## src/rtl/sequence_pattern_transmitter_pkg.sv

```systemverilog
// Shared types and defaults for the serial pattern transmitter.
package seq_tx_pkg;

  typedef enum logic [1:0] {
    IDLE   = 2'd0,
    SEND   = 2'd1,
    FINISH = 2'd2
  } seq_tx_state_t;

  localparam logic IDLE_LEVEL_DEFAULT = 1'b0;

endpackage

```

## src/rtl/sequence_pattern_transmitter_if.sv

```systemverilog
// Pattern load port: valid/ready handshake carrying pattern, length and repeat count, plus abort.
interface sequence_pattern_transmitter_if #(
  parameter int WIDTH = 8,
  parameter int LEN_W = $clog2(WIDTH + 1),
  parameter int REP_W = 4
) ();

  logic             load_valid;
  logic             load_ready;
  logic [WIDTH-1:0] load_data;
  logic [LEN_W-1:0] load_len;
  logic [REP_W-1:0] load_repeat;
  logic             abort;

  modport master (
    output load_valid, load_data, load_len, load_repeat, abort,
    input  load_ready
  );

  modport slave (
    input  load_valid, load_data, load_len, load_repeat, abort,
    output load_ready
  );

endinterface

```

## src/rtl/sequence_pattern_transmitter.sv

```systemverilog
// Shifts a loaded pattern out MSB-first, repeated back-to-back; first bit one cycle after accept.
// Loads are refused while sending or while abort is high; the serial side has no backpressure.
module sequence_pattern_transmitter
  import seq_tx_pkg::*;
#(
  parameter int   WIDTH      = 8,
  parameter int   LEN_W      = $clog2(WIDTH + 1),
  parameter int   REP_W      = 4,
  parameter logic IDLE_LEVEL = IDLE_LEVEL_DEFAULT
) (
  input  logic                         clk,
  input  logic                         reset,
  sequence_pattern_transmitter_if.slave lp,
  output logic                         data_out,
  output logic                         bit_valid,
  output logic                         last,
  output logic                         busy,
  output logic                         done
);

  seq_tx_state_t    state_q, state_d;
  logic [WIDTH-1:0] shift_q, pat_q;
  logic [LEN_W-1:0] len_q, bit_cnt_q;
  logic [REP_W-1:0] rep_cnt_q;

  logic [LEN_W-1:0] len_clamped;
  logic [REP_W-1:0] rep_eff;
  logic [LEN_W:0]   shamt;
  logic [WIDTH-1:0] aligned;
  logic             accept;
  logic             send_end;

  // Left-align the right-justified pattern so bit len-1 sits at the shift MSB.
  always_comb begin
    len_clamped = (lp.load_len > LEN_W'(WIDTH)) ? LEN_W'(WIDTH) : lp.load_len;
    rep_eff     = (lp.load_repeat == '0) ? REP_W'(1) : lp.load_repeat;
    shamt       = (LEN_W + 1)'(WIDTH) - {1'b0, len_clamped};
    aligned     = lp.load_data << shamt;
  end

  assign lp.load_ready = ((state_q == IDLE) || (state_q == FINISH)) && !lp.abort;
  assign accept        = lp.load_valid && lp.load_ready;
  assign send_end      = (bit_cnt_q == '0) && (rep_cnt_q == REP_W'(1));
  assign busy          = (state_q != IDLE);

  always_ff @(posedge clk or negedge reset) begin
    if (!reset) state_q <= IDLE;
    else        state_q <= state_d;
  end

  always_comb begin
    state_d = state_q;
    case (state_q)
      IDLE: begin
        if (accept) state_d = (len_clamped == '0) ? FINISH : SEND;
      end
      SEND: begin
        if (lp.abort)     state_d = IDLE;
        else if (send_end) state_d = FINISH;
      end
      FINISH: begin
        if (accept) state_d = (len_clamped == '0) ? FINISH : SEND;
        else        state_d = IDLE;
      end
      default: state_d = IDLE;
    endcase
  end

  always_ff @(posedge clk or negedge reset) begin
    if (!reset) begin
      shift_q   <= '0;
      pat_q     <= '0;
      len_q     <= '0;
      bit_cnt_q <= '0;
      rep_cnt_q <= '0;
      data_out  <= IDLE_LEVEL;
      bit_valid <= 1'b0;
      last      <= 1'b0;
      done      <= 1'b0;
    end else begin
      data_out  <= IDLE_LEVEL;
      bit_valid <= 1'b0;
      last      <= 1'b0;
      done      <= (state_q == FINISH);
      if (accept) begin
        shift_q   <= aligned;
        pat_q     <= aligned;
        len_q     <= len_clamped;
        bit_cnt_q <= (len_clamped == '0) ? '0 : len_clamped - LEN_W'(1);
        rep_cnt_q <= rep_eff;
      end else if ((state_q == SEND) && !lp.abort) begin
        data_out  <= shift_q[WIDTH-1];
        bit_valid <= 1'b1;
        last      <= send_end;
        if (bit_cnt_q == '0) begin
          // Reload in the same cycle as the final bit so repeats run gap-free.
          if (!send_end) begin
            shift_q   <= pat_q;
            bit_cnt_q <= len_q - LEN_W'(1);
            rep_cnt_q <= rep_cnt_q - REP_W'(1);
          end
        end else begin
          shift_q   <= shift_q << 1;
          bit_cnt_q <= bit_cnt_q - LEN_W'(1);
        end
      end
    end
  end

endmodule

```

## src/flat_wrapper.sv

```systemverilog
// flat-port wrapper written by rule: the top's interface ports become plain ports
module sequence_pattern_transmitter_flat import seq_tx_pkg::*;
#(
  parameter int   WIDTH      = 8,
  parameter int   LEN_W      = $clog2(WIDTH + 1),
  parameter int   REP_W      = 4,
  parameter logic IDLE_LEVEL = IDLE_LEVEL_DEFAULT
)
  (clk, reset, data_out, bit_valid, last, busy, done, lp_load_valid, lp_load_data, lp_load_len, lp_load_repeat, lp_abort, lp_load_ready);
  sequence_pattern_transmitter_if #(.WIDTH(WIDTH), .LEN_W(LEN_W), .REP_W(REP_W)) lp_i ();
  input  logic clk;
  input  logic reset;
  output logic data_out;
  output logic bit_valid;
  output logic last;
  output logic busy;
  output logic done;
  input wire logic [$bits(lp_i.load_valid)-1:0] lp_load_valid;
  input wire logic [$bits(lp_i.load_data)-1:0] lp_load_data;
  input wire logic [$bits(lp_i.load_len)-1:0] lp_load_len;
  input wire logic [$bits(lp_i.load_repeat)-1:0] lp_load_repeat;
  input wire logic [$bits(lp_i.abort)-1:0] lp_abort;
  output wire logic [$bits(lp_i.load_ready)-1:0] lp_load_ready;
  assign lp_i.load_valid = lp_load_valid;
  assign lp_i.load_data = lp_load_data;
  assign lp_i.load_len = lp_load_len;
  assign lp_i.load_repeat = lp_load_repeat;
  assign lp_i.abort = lp_abort;
  assign lp_load_ready = lp_i.load_ready;
  sequence_pattern_transmitter #(.WIDTH(WIDTH), .LEN_W(LEN_W), .REP_W(REP_W), .IDLE_LEVEL(IDLE_LEVEL)) u_core (.clk(clk), .reset(reset), .lp(lp_i), .data_out(data_out), .bit_valid(bit_valid), .last(last), .busy(busy), .done(done));
endmodule
```

## config.mk

```make
export PLATFORM = ihp-sg13g2
export DESIGN_NAME = sequence_pattern_transmitter_flat
export DESIGN_NICKNAME = d
export VERILOG_FILES = /design/src/rtl/sequence_pattern_transmitter_pkg.sv /design/src/rtl/sequence_pattern_transmitter_if.sv /design/src/rtl/sequence_pattern_transmitter.sv /design/src/flat_wrapper.sv
export SDC_FILE = /design/constraint.sdc
export NUM_CORES = 1
export LEC_CHECK = 0
export ABC_AREA = 1
export BUFFER_PORTS_ARGS = -buffer_cell sg13g2_buf_2
export CORE_MARGIN = 20
export CORE_UTILIZATION = 35
export DETAILED_ROUTE_END_ITERATION = 8
export SYNTH_ARGS = -nofsm -noshare
export SYNTH_HDL_FRONTEND = slang
export SYNTH_SLANG_ARGS = --single-unit
```

## constraint.sdc

```tcl
create_clock -name clk -period 1.5 [get_ports clk]
set_clock_uncertainty 0.2 [all_clocks]
set_input_delay 0.075 -clock clk [delete_from_list [all_inputs] [get_ports clk]]
set_output_delay 0.075 -clock clk [all_outputs]
set_load 0.03 [all_outputs]
```

## ihp-sg13g2_excerpts/config.mk

```make
# Excerpt of ihp-sg13g2/config.mk
# A value set with ?= is a default, which the design's own settings replace.
export DONT_USE_CELLS += \
sg13g2_lgcp_1 \
sg13g2_sighold \
sg13g2_slgcp_1 \
sg13g2_dfrbp_2
export IO_PLACER_V ?= Metal2
export IO_PLACER_H ?= Metal3
export CORE_MARGIN ?= 17.5
export PLACE_DENSITY ?= 0.65
export MIN_ROUTING_LAYER    ?= Metal2
export MAX_ROUTING_LAYER    ?= Metal5
```

## ihp-sg13g2_excerpts/tech.lef

```lef
# Excerpt of ihp-sg13g2/lef/sg13g2_tech.lef
LAYER Metal2
  TYPE ROUTING ;
  DIRECTION VERTICAL ;
  PITCH 0.48 ;
  WIDTH 0.20 ;
END Metal2
LAYER Metal3
  TYPE ROUTING ;
  DIRECTION HORIZONTAL ;
  PITCH 0.42 ;
  WIDTH 0.20 ;
END Metal3
LAYER Metal4
  TYPE ROUTING ;
  DIRECTION VERTICAL ;
  PITCH 0.48 ;
  WIDTH 0.20 ;
END Metal4
LAYER Metal5
  TYPE ROUTING ;
  DIRECTION HORIZONTAL ;
  PITCH 0.42 ;
  WIDTH 0.20 ;
END Metal5
# Excerpt of ihp-sg13g2/lef/sg13g2_stdcell.lef
SITE CoreSite
  CLASS CORE ;
  SIZE 0.48 BY 3.78 ;
END CoreSite
```

## ihp-sg13g2_excerpts/setRC.tcl

```tcl
# Excerpt of ihp-sg13g2/setRC.tcl
# Resistance in kohm and capacitance in pF, per um of wire. Final timing uses extracted values instead.
set_layer_rc -layer Metal2 -resistance 2.53519E-03 -capacitance 1.69121E-04
set_layer_rc -layer Metal3 -resistance 1.54329E-03 -capacitance 1.82832E-04
set_layer_rc -layer Metal4 -resistance 6.31424E-04 -capacitance 1.66454E-04
set_layer_rc -layer Metal5 -resistance 6.84051E-04 -capacitance 8.57431E-05
set_wire_rc -signal -resistance 2.07259E-03 -capacitance 1.73072E-04
set_wire_rc -clock -resistance 2.48603E-03 -capacitance 1.44812E-04
```

## ihp-sg13g2_excerpts/cells.lib

```liberty
/* An excerpt, not the whole library; the values are those that the flow read. It holds, for a
   selection of cell families, the type with the most instances after synthesis of run 1. Some cells
   of the worst setup path after layout of run 1 are included. Delay tables are given for some arcs
   of that path, cut to the rows and columns near its slews and loads. Other cells, attributes and
   tables are omitted. */
/* ihp-sg13g2/lib/sg13g2_stdcell_typ_1p20V_25C.lib */
library (sg13g2_stdcell_typ_1p20V_25C) {
  delay_model : table_lookup;
  capacitive_load_unit (1,pf);
  leakage_power_unit : "1pW";
  time_unit : "1ns";
  voltage_unit : "1V";
  nom_temperature : 25;
  nom_voltage : 1.2;
  operating_conditions (sg13g2_stdcell_typ_1p20V_25C) {
    process : 1;
    temperature : 25;
    voltage : 1.2;
  }
  lu_table_template (TIMING_DELAY_7x7ds1) {
    variable_1 : input_net_transition;
    variable_2 : total_output_net_capacitance;
  }
  cell (sg13g2_a21oi_1) {
    area : 9.072;
    pin (Y) {
      direction : "output";
      function : "!((A1*A2)+B1)";
      max_capacitance : 0.3;
      timing () {
        related_pin : "A1";
        timing_sense : negative_unate;
        timing_type : combinational;
        cell_rise (TIMING_DELAY_7x7ds1) {
          index_1 ("0.0966, 0.174");
          index_2 ("0.001, 0.0234, 0.039");
          values ( \
            "0.0726478, 0.211162, 0.301619", \
            "0.0867366, 0.238452, 0.33006" \
          );
        }
      }
    }
    pin (A1) {
      direction : "input";
      capacitance : 0.00301392;
    }
    pin (A2) {
      direction : "input";
      capacitance : 0.00304949;
    }
    pin (B1) {
      direction : "input";
      capacitance : 0.00287829;
    }
  }
  cell (sg13g2_dfrbpq_1) {
    area : 48.9888;
    cell_leakage_power : 510.516;
    pin (Q) {
      direction : "output";
      function : "IQ";
      max_capacitance : 0.3;
    }
    pin (CLK) {
      direction : "input";
      capacitance : 0.00276968;
    }
    pin (D) {
      direction : "input";
      capacitance : 0.00141962;
    }
    pin (RESET_B) {
      direction : "input";
      capacitance : 0.00508666;
    }
    ff (IQ,IQN) {
      clear : "RESET_B'";
      clocked_on : "CLK";
      next_state : "D";
    }
  }
  cell (sg13g2_dlygate4sd3_1) {
    area : 16.3296;
    pin (X) {
      direction : "output";
      function : "A";
      max_capacitance : 0.3;
      timing () {
        related_pin : "A";
        timing_sense : positive_unate;
        timing_type : combinational;
        cell_rise (TIMING_DELAY_7x7ds1) {
          index_1 ("0.0186, 0.0966");
          index_2 ("0.001, 0.0234");
          values ( \
            "0.345051, 0.422955", \
            "0.385669, 0.463611" \
          );
        }
      }
    }
    pin (A) {
      direction : "input";
      capacitance : 0.00150175;
    }
  }
  cell (sg13g2_nand2_1) {
    area : 7.2576;
    cell_leakage_power : 81.2456;
    pin (Y) {
      direction : "output";
      function : "!(A*B)";
      max_capacitance : 0.3;
      timing () {
        related_pin : "B";
        timing_sense : negative_unate;
        timing_type : combinational;
        cell_fall (TIMING_DELAY_7x7ds1) {
          index_1 ("0.0186, 0.0966, 0.174");
          index_2 ("0.001, 0.0234");
          values ( \
            "0.0350609, 0.128175", \
            "0.0596944, 0.16506", \
            "0.0739712, 0.196359" \
          );
        }
      }
    }
    pin (A) {
      direction : "input";
      capacitance : 0.00288593;
    }
    pin (B) {
      direction : "input";
      capacitance : 0.00297812;
    }
  }
  cell (sg13g2_nand3_1) {
    area : 9.072;
    pin (Y) {
      direction : "output";
      function : "!(A*B*C)";
      max_capacitance : 0.3;
      timing () {
        related_pin : "B";
        timing_sense : negative_unate;
        timing_type : combinational;
        cell_fall (TIMING_DELAY_7x7ds1) {
          index_1 ("0.0186, 0.0966");
          index_2 ("0.001, 0.0234");
          values ( \
            "0.0533148, 0.188643", \
            "0.0793009, 0.223065" \
          );
        }
      }
    }
    pin (A) {
      direction : "input";
      capacitance : 0.00287977;
    }
    pin (B) {
      direction : "input";
      capacitance : 0.00300949;
    }
    pin (C) {
      direction : "input";
      capacitance : 0.00297917;
    }
  }
  cell (sg13g2_nor2_1) {
    area : 7.2576;
    cell_leakage_power : 82.9235;
    pin (Y) {
      direction : "output";
      function : "!(A+B)";
      max_capacitance : 0.3;
    }
    pin (A) {
      direction : "input";
      capacitance : 0.00304068;
    }
    pin (B) {
      direction : "input";
      capacitance : 0.00291906;
    }
  }
}
```

Cells and area after synthesis of run 1, for the excerpt's cell types
- instances and area (library cell ; count ; total area (µm²)):
    nand2_1 ; 69 ; 500.8
    nor2_1 ; 40 ; 290.3
    dfrbpq_1 ; 34 ; 1665.6
    nand3_1 ; 17 ; 154.2
    a21oi_1 ; 16 ; 145.2
    types not in the excerpt (18) ; 103 ; 886.9
    all cells ; 279 ; 3642.9

Cell delays on the worst setup path of the routed design of run 1
With extracted wires. A load is pins plus wire; the timer also models wire resistance, so a delay can differ from the table's value at that load.
- path kind: input port to flip-flop
- arrival at the input port: 0.0750 ns
- arcs (library cell ; arc ; edges ; input wire delay (ns) ; input transition (ns) ; fanout ; output load (pF) ; cell delay (ns) ; arrival at the output (ns)):
    dlygate4sd3_1 ; A -> X ; rise -> rise ; 0.0000 ; 0.0001 ; 1 ; 0.0038 ; 0.3452 ; 0.4202
    buf_2 ; A -> X ; rise -> rise ; 0.0000 ; 0.0374 ; 6 ; 0.0279 ; 0.1062 ; 0.5264
    nand3_1 ; B -> Y ; rise -> fall ; 0.0004 ; 0.0664 ; 3 ; 0.0199 ; 0.1874 ; 0.7142
    nand2_2 ; B -> Y ; fall -> rise ; 0.0003 ; 0.1829 ; 7 ; 0.0361 ; 0.1453 ; 0.8598
    nand2_1 ; B -> Y ; rise -> fall ; 0.0003 ; 0.1160 ; 2 ; 0.0087 ; 0.1008 ; 0.9609
    nand3_1 ; B -> Y ; fall -> rise ; 0.0001 ; 0.0685 ; 1 ; 0.0076 ; 0.0688 ; 1.0298
    nand3_1 ; B -> Y ; rise -> fall ; 0.0001 ; 0.0619 ; 2 ; 0.0125 ; 0.1394 ; 1.1693
    a21oi_1 ; A1 -> Y ; fall -> rise ; 0.0002 ; 0.1267 ; 1 ; 0.0045 ; 0.1008 ; 1.2702
- arrival: 1.2703 ns
- required time: 1.3966 ns
- setup slack: 0.1263 ns

==> out/results.ini, run 1 <==
[timing]
fmax_ghz = 0.728
drv_slew = 0
setup_tns_ns = 0
relSlewSlack_pct = 89.6
hold_ws_ns = 0.0558
period_minus_slack_ns = 1.37
worst_pin_slew_ns = 0.260
setup_viol = 0
hold_violations = 0
fin_ws_ns = 0.126
grt_setup_unrepaired = false
drv_fanout = 0
fin_crit_sh_pct = 91.6

[grt]
grt-ovfl-total = 0
antenna_found_initial = 0
grt_max_degree = 9
grt_pass1_wl_um = 11100
grt.total_usage_pct = 4.93
grt_pass1_vias = 1938

[setup_path]
cp_slowest_cell = dlygate4sd3_1
worstRegToRegCells = 8
critPathRequiredTime_ns = 1.40
max_stage_delay_ns = 0.35
end_kind = register
cpMostUsedCell = nand3_1
r2r_end = u_core.rep_cnt_q[1]
r2r_slack_ns = 0.15
cp_cell_sequence = dlygate4sd3_1 > buf_2 > nand3_1 > nand2_2 > nand2_1 > nand3_1 > nand3_1 > a21oi_1
worst_ep_arrival_time_ns = 1.27
crit_path_start_kind = input pin
reg2reg_from = u_core.bit_cnt_q[1]
cp_max_fo = 7
crit_type = in2reg

[cts]
clockRootBuffer = buf_4
clock_sinks = 34
htreeDepth = 3
path_clk_slew_ns = 0.04
cts_made_buffers = 9
tritoncts = done
clock_latency_ns = 0.23
ctsLongestPathBuffers = 2

[placed_design]
portBuffers = 25
gp_congestion = 0.514
dp_hpwl_um = 5040
place_ws_ns = 0.183

[yosys]
synth_common_cells = 69 x nand2_1, 40 x nor2_1, 34 x dfrbpq_1, 34 x inv_1, 18 x o21ai_1
synth_top_flop_cell = dfrbpq_1
netlist_instances = 279
ys_types = 23
ys_warn_count = 1
synth_area_um2 = 3640
yosysMostFrequentCell = nand2_1
synth_top_cell_by_area = dfrbpq_1
seq_area_frac_synth_pct = 45.7
synth_top_area_share_pct = 45.7
synth-seq-cells = 34
ys_top_cells_by_area = dfrbpq_1 46%, nand2_1 14%, nor2_1 8.0%, inv_1 5.1%, o21ai_1 4.5%
synthesis.nets = 299
avgSynthCellArea_um2 = 13.1

[power]
p_leak_uw = 0.372
ir_drop_mv = 8.90
p_per_area_nw_per_um2 = 684

[cells_and_area]
layout.nets = 364
diodes = 0
fill_cells = 634
fin_util_pct = 43.6
areaGrowthSynthToFinish_pct = 19.6
drive_gt1_share_pct = 15.8

[die]
pin_count = 26
start_util_pct = 36.4
core_area_um2 = 10000
rows = 26
fp.dieArea_um2 = 20200
die_x_um = 142
die_y_um = 142
tap_cells = 0

[drt]
viasPerCell = 5.54
drc_errors = 0
drtAntennaViolNets = 0
drt-pass1-iter-count = 4
drtIter0Drc = 72
num_vias = 1929
routed_wl_um = 6850
avgRoutedWirePerCell_um = 19.7

[status]
status = finished, final reports clean

[min_path]
whs_endpoint = u_core.bit_cnt_q[0]
worstHoldStart = lp_load_len[3]
min_path_cells = 5
hold_path.class = in2reg

[run]
max_cap_viol_count = 0

-- cells in the final DEF (no fill, tap or decap), drive strengths merged --
| cell | instances |
|---|---|
| nand2 | 75 |
| buf | 52 |
| nor2 | 48 |
| inv | 44 |
| dfrbpq | 34 |
| o21ai | 18 |
| nand3 | 17 |
| a21oi | 16 |
| dlygate4sd3 | 14 |
| a22oi | 10 |
| nand2b | 6 |
| nor2b | 5 |
| nor3 | 4 |
| nand4 | 2 |
| a21o | 1 |
| and2 | 1 |
| dlygate4sd2 | 1 |
-- metrics by stage --
stage	power, uW	cells	instance area [um^2]
after floorplan	2310	279	3640
after global placement	2500	315	3920
after detailed placement	2510	315	3920
after CTS	2990	345	4330
after global routing	3160	348	4360
final	2980	348	4360
-- critical path, delay by kind of cell --
kind            cells  cell delay [ns]
buf+inv             2             0.46
compound gates      1             0.10
simple gates        5             0.65
-- sequential cells by signal, indices dropped and copies added, names as in the netlist --
register	cells
u_core.pat_q	8
u_core.last	1
u_core.data_out	1
u_core.rep_cnt_q	4
u_core.len_q	4
u_core.bit_cnt_q	4
u_core.shift_q	8
u_core.done	1
u_core.bit_valid	1
u_core.state_q	2
-- logic make-up after synthesis --
group	share of synthesized area, %
AOI/OAI and AO/OA	11.8
DFF	45.7
and+or+nand+nor	34.9
buffers and inverters	7.57
-- routing by layer --
layer | part of all wire, % | up-vias | routed length (um) | track usage [%]
Metal1 | - | 1049 | - | -
Metal2 | 50 | 860 | 3420 | 11.3
Metal3 | 49 | 20 | 3320 | 8.68
Metal4 | 1.5 | 0 | 104 | 0
Metal5 | 0 | - | 0 | 0
-- worst max path at each step --
stage                              from             endpoint  slack [ns]  depth (start not counted)
floorplan             u_core.state_q[0]      u_core.len_q[2]        0.28                          6
global placement    u_core.bit_cnt_q[1]  u_core.rep_cnt_q[1]        0.15                          8
detailed placement  u_core.bit_cnt_q[1]  u_core.rep_cnt_q[2]        0.18                          8
CTS                            lp_abort    u_core.shift_q[0]        0.03                         10
global route             lp_load_len[0]    u_core.shift_q[7]        0.03                         10
finish                   lp_load_len[0]    u_core.shift_q[6]        0.13                          8
-- power breakdown --
| group | total, uW | switching [uW] | internal [uW] |
|---|---|---|---|
| clock network | 452 | 220 | 231 |
| registers | 1740 | 104 | 1630 |
| logic | 789 | 472 | 317 |
| total | 2980 | 796 | 2180 |
-- area by class of cell --
class	instances	area [um^2]	share of cell area, %
clock buffer	9	131	3.00
clock inverter	6	32.7	0.749
inverter	38	223	5.12
multi-input combinational	203	1710	39.1
sequential	34	1670	38.2
timing repair buffer	58	601	13.8
-- what timing repair did --
action,in CTS,in global routing
setup endpoints to repair,0,3
setup buffers,0,3
endpoints found under the hold margin,21,0
gates resized for setup,0,3
hold buffers,15,0
Note: power is estimated with default switching activity, not from simulation.
==> run 2: changes to the inputs <==
==> constraint.sdc (replaced) <==
create_clock -name clk -period 1.5 [get_ports clk]
set_clock_uncertainty 0.2 [all_clocks]
set_input_delay 0.15 -clock clk [delete_from_list [all_inputs] [get_ports clk]]
set_output_delay 0.15 -clock clk [all_outputs]
set_load 0.03 [all_outputs]
==> run 2 against run 1 <==
Against the previous run: register-to-register slack about the same; routed wire length down 3.1%; non-clock buffer count down 11; total power down 0.70%; setup slack worse by 0.068 ns; highest routed layer unchanged.
==> out/results.ini, run 2 (same netlist as run 1, synthesis figures left out) <==
[status]
status = finished, final reports clean

[drt]
metal3_length_um = 3360
num_vias = 1880
drc_errors = 0
drt-pass1-iter-count = 4
wl_metal2_um = 3220
viasPerCell = 5.58
routed_wl_um = 6640
wl_metal4_um = 54
drtIter0Drc = 82
avgRoutedWirePerCell_um = 19.7
drtAntennaViolNets = 0

[cells_and_area]
drive_gt1_share_pct = 16.0
layout.nets = 353
layout_commonest_cell = nand2_1
reg_top3 = u_core.pat_q (8), u_core.shift_q (8)
final_cell_mix = 69 x nand2_1, 40 x inv_1, 40 x nor2_1
layout.cells.non_filler = 337
final_cell_area_um2 = 4190
areaGrowthSynthToFinish_pct = 15.1
fill_cells = 655
diodes = 0

[grt]
grt-ovfl-total = 0
grt_pass1_wl_um = 11000
grt_pass1_vias = 2039
grt_max_degree = 9
antenna_found_initial = 0
grt.total_usage_pct = 4.84

[timing]
fin_crit_sh_pct = 96.1
setup_tns_ns = 0
worst_pin_slew_ns = 0.243
fmax_ghz = 0.694
period_minus_slack_ns = 1.44
drv_fanout = 0
relSlewSlack_pct = 90.3
fin_ws_ns = 0.0587
setup_viol = 0
hold_violations = 0
drv_slew = 0
grt_setup_unrepaired = false

[die]
die_x_um = 142
rows = 26
pin_count = 26
tap_cells = 0
core_area_um2 = 10000
start_util_pct = 36.4
fp.dieArea_um2 = 20200
die_y_um = 142

[cts]
tritoncts = done
htreeDepth = 3
clock_sinks = 34
path_clk_slew_ns = 0.04
ctsLongestPathBuffers = 2
clock_latency_ns = 0.23
clockRootBuffer = buf_4
ctsResizeCount = 0
cts_made_buffers = 9

[setup_path]
cp_max_fo = 5
critPathRequiredTime_ns = 1.41
end_kind = register
crit_type = in2reg
worst_ep_arrival_time_ns = 1.35
crit_path_start_kind = input pin

[placed_design]
dp_hpwl_um = 5190
portBuffers = 25
gp_congestion = 0.518
place_ws_ns = 0.161
dp_cells = 316
placed_cell_area_um2 = 3930

[min_path]
hold_path.class = in2reg

[run]
max_cap_viol_count = 0

[power]
p_leak_uw = 0.376
ir_drop_mv = 7.34
p_per_area_nw_per_um2 = 705
power.total_uw = 2960

==> run 2: routing by layer <==
metal	track usage, %	up-vias	share of wire [%]
Metal2	10.9	837	49
Metal5	0	-	0
Metal3	8.66	14	51
Metal1	-	1029	-
Metal4	0	0	0.81
==> run 2: area by class of cell <==
class / instances / area, um^2 / share of cell area [%]
sequential: 34 / 1670 / 39.7
multi-input combinational: 203 / 1700 / 40.6
inverter: 38 / 221 / 5.28
clock inverter: 6 / 32.7 / 0.779
clock buffer: 9 / 131 / 3.11
timing repair buffer: 47 / 443 / 10.6
==> run 2: worst paths after layout <==
path,depth (start not counted),to,start,slack [ns]
min,5,u_core.rep_cnt_q[2],lp_load_repeat[2],0.01
max in group asynchronous,4,u_core.data_out,reset,0.45
max reg2reg,8,u_core.rep_cnt_q[2],u_core.bit_cnt_q[1],0.14
min reg2reg,1,u_core.bit_valid,u_core.state_q[1],0.08
min in group asynchronous,2,u_core.bit_cnt_q[0],reset,0.32
max,8,u_core.pat_q[0],lp_abort,0.06
==> run 2: through the flow <==
stage	hold slack [ns]	util, %
after floorplan	0.0188	-
after global placement	0.0655	39.3
after detailed placement	0.0735	39.3
after CTS	0.00753	41.9
after global routing	0.0217	41.9
final	0.0133	41.9
==> run 2: critical path, cell delays in order <==
cell           delay, ns
dlygate4sd3_1       0.36
buf_2               0.09
nor2_2              0.06
nand2_2             0.10
inv_4               0.06
nand3_1             0.09
dlygate4sd3_1       0.41
nand2_1             0.04
==> run 2: report_power, final <==
group / internal [uW] / switching [uW] / total, uW
sequential: 1630 / 104 / 1740
combinational: 303 / 472 / 775
clock: 231 / 214 / 445
total: 2170 / 789 / 2960
==> run 2: what timing repair did <==
action                                 4_1_cts  5_1_grt
endpoints found under the hold margin       10        0
setup buffers                                0        0
hold buffers                                 6        0
==> run 3: changes to the inputs <==
==> constraint.sdc (replaced) <==
create_clock -name clk -period 1.7 [get_ports clk]
set_clock_uncertainty 0.2 [all_clocks]
set_input_delay 0.17 -clock clk [delete_from_list [all_inputs] [get_ports clk]]
set_output_delay 0.17 -clock clk [all_outputs]
set_load 0.03 [all_outputs]
==> run 3 against run 2 <==
Against the previous run: the flow now finishes with violations (hold timing); setup slack improved by 0.16 ns; total power decreased by 12%; critical path depth increased by 2; via count increased by 0.48%; hold slack got worse by 0.014 ns; cell count decreased by 0.59%; highest routed layer unchanged.
==> out/results.ini, run 3 (same netlist as run 1, synthesis figures left out) <==
[status]
status = complete, but fails checks
failed_checks = hold timing

[drt]
avgRoutedWirePerCell_um = 19.5
num_vias = 1889
drc_errors = 0
viasPerCell = 5.64
routed_wl_um = 6530
drt-pass1-iter-count = 4
drtIter0Drc = 106
drtAntennaViolNets = 0

[power]
p_per_area_nw_per_um2 = 628
ir_drop_mv = 8.14
p_leak_uw = 0.378

[timing]
worst_pin_slew_ns = 0.241
setup_tns_ns = 0
setup_viol = 0
drv_fanout = 0
period_minus_slack_ns = 1.48
fin_crit_sh_pct = 86.9
grt_setup_unrepaired = false
relSlewSlack_pct = 90.4
hold_ws_ns = -0.000423
fmax_ghz = 0.677
drv_slew = 0
hold_violations = 1

[setup_path]
cp_top_family = buffers and inverters
worstRegToRegCells = 9
reg2reg_from = u_core.bit_cnt_q[1]
crit_path_start_kind = input pin
worst-path-stages = 10
critPathRequiredTime_ns = 1.60
cp_cell_sequence = dlygate4sd3_1 > buf_2 > nor2_2 > nand2_2 > buf_1 > buf_1 > nand2_1 > o21ai_1 > nor2_1 > a21oi_1
cpMostUsedCell = buf_1
crit_buf_inv = 4
crit_type = in2reg
r2r_slack_ns = 0.29
max_stage_delay_ns = 0.35
r2r_end = u_core.shift_q[5]
cp_max_fo = 6
cp_slowest_cell = dlygate4sd3_1
end_kind = register
cp-startpoint = lp_abort
endpoint = u_core.shift_q[0]
worst_ep_arrival_time_ns = 1.37

[cells_and_area]
diodes = 0
layout.nets = 351
reg_top3 = u_core.pat_q (8), u_core.shift_q (8)
final_cell_mix = 69 x nand2_1, 40 x inv_1, 40 x nor2_1
drive_gt1_share_pct = 15.8
fill_cells = 660
layout_commonest_cell = nand2_1
areaGrowthSynthToFinish_pct = 14.2
fin_util_pct = 41.6

[die]
fp.dieArea_um2 = 20200
rows = 26
die_y_um = 142
start_util_pct = 36.4
pin_count = 26
die_x_um = 142
core_area_um2 = 10000
tap_cells = 0

[cts]
clock_latency_ns = 0.22
clock_sinks = 34
cts_made_buffers = 9
ctsResizeCount = 0
htreeDepth = 3
hold_buffers = 4
path_clk_slew_ns = 0.04
ctsLongestPathBuffers = 2
clockRootBuffer = buf_4
postCtsSetupBuffers = 0
tritoncts = done

[placed_design]
dp_hpwl_um = 5150
portBuffers = 25
gp_congestion = 0.518

[min_path]
min_path_cells = 3
hold_path.class = in2reg

[grt]
grt_pass1_vias = 1949
grt_max_degree = 9
antenna_found_initial = 0
grt.total_usage_pct = 4.84
grt_pass1_wl_um = 11100
grt-ovfl-total = 0

[run]
max_cap_viol_count = 0

==> run 3: metrics by stage <==
| step | power (uW) | hold slack (ns) | instance area (um^2) | cells | setup WS, ns |
|---|---|---|---|---|---|
| 3_3_place_gp | 2210 | 0.0659 | 3930 | 316 | 0.364 |
| 5_1_grt | 2780 | 0.00264 | 4160 | 335 | 0.143 |
| 2_1_floorplan | 2040 | 0.0388 | 3640 | 279 | 0.475 |
| 3_5_place_dp | 2220 | 0.0686 | 3930 | 316 | 0.326 |
| 4_1_cts | 2620 | 0.000114 | 4160 | 335 | 0.223 |
| 6_report | 2610 | -0.000423 | 4160 | 335 | 0.222 |
==> run 3: worst register-to-register path, stage delays in order (launching register included) <==
cell	delay, ns
dfrbpq_1	0.21
nor2_2	0.11
nand2_2	0.14
nor2_2	0.10
nor2_2	0.07
nor2_2	0.08
buf_1	0.16
inv_2	0.10
nor2_1	0.08
a21oi_1	0.04
==> run 3: cell type report <==
| class | count | area [um^2] | share of cell area (%) |
|---|---|---|---|
| inverter | 38 | 221 | 5.32 |
| clock inverter | 6 | 32.7 | 0.785 |
| timing repair buffer | 45 | 408 | 9.81 |
| clock buffer | 9 | 131 | 3.14 |
| multi-input combinational | 203 | 1700 | 40.9 |
| sequential | 34 | 1670 | 40.0 |
==> run 3: worst min path at each step <==
stage / startpoint / end / slack [ns]
2_1_floorplan: lp_abort / u_core.bit_valid / 0.04
5_1_grt: lp_load_len[0] / u_core.len_q[0] / 0.003
3_5_place_dp: u_core.state_q[0] / u_core.done / 0.07
4_1_cts: lp_load_len[0] / u_core.len_q[0] / 0.0001
6_report: lp_load_len[0] / u_core.len_q[0] / -0.0004
3_3_place_gp: u_core.state_q[0] / u_core.done / 0.07
==> run 3: metal layers <==
layer	GRT usage (%)	vias up	share of wire [%]	wire, um
Metal3	8.75	17	51	3320
Metal1	-	1023	-	-
Metal5	0	-	0	0
Metal2	10.8	849	48	3140
Metal4	0	0	1.0	68
==> run 3: report_power, final <==
group | switching, uW | total, uW | internal [uW]
Combinational | 419 | 682 | 264
Sequential | 91.9 | 1530 | 1440
Clock | 190 | 395 | 204
Total | 701 | 2610 | 1910
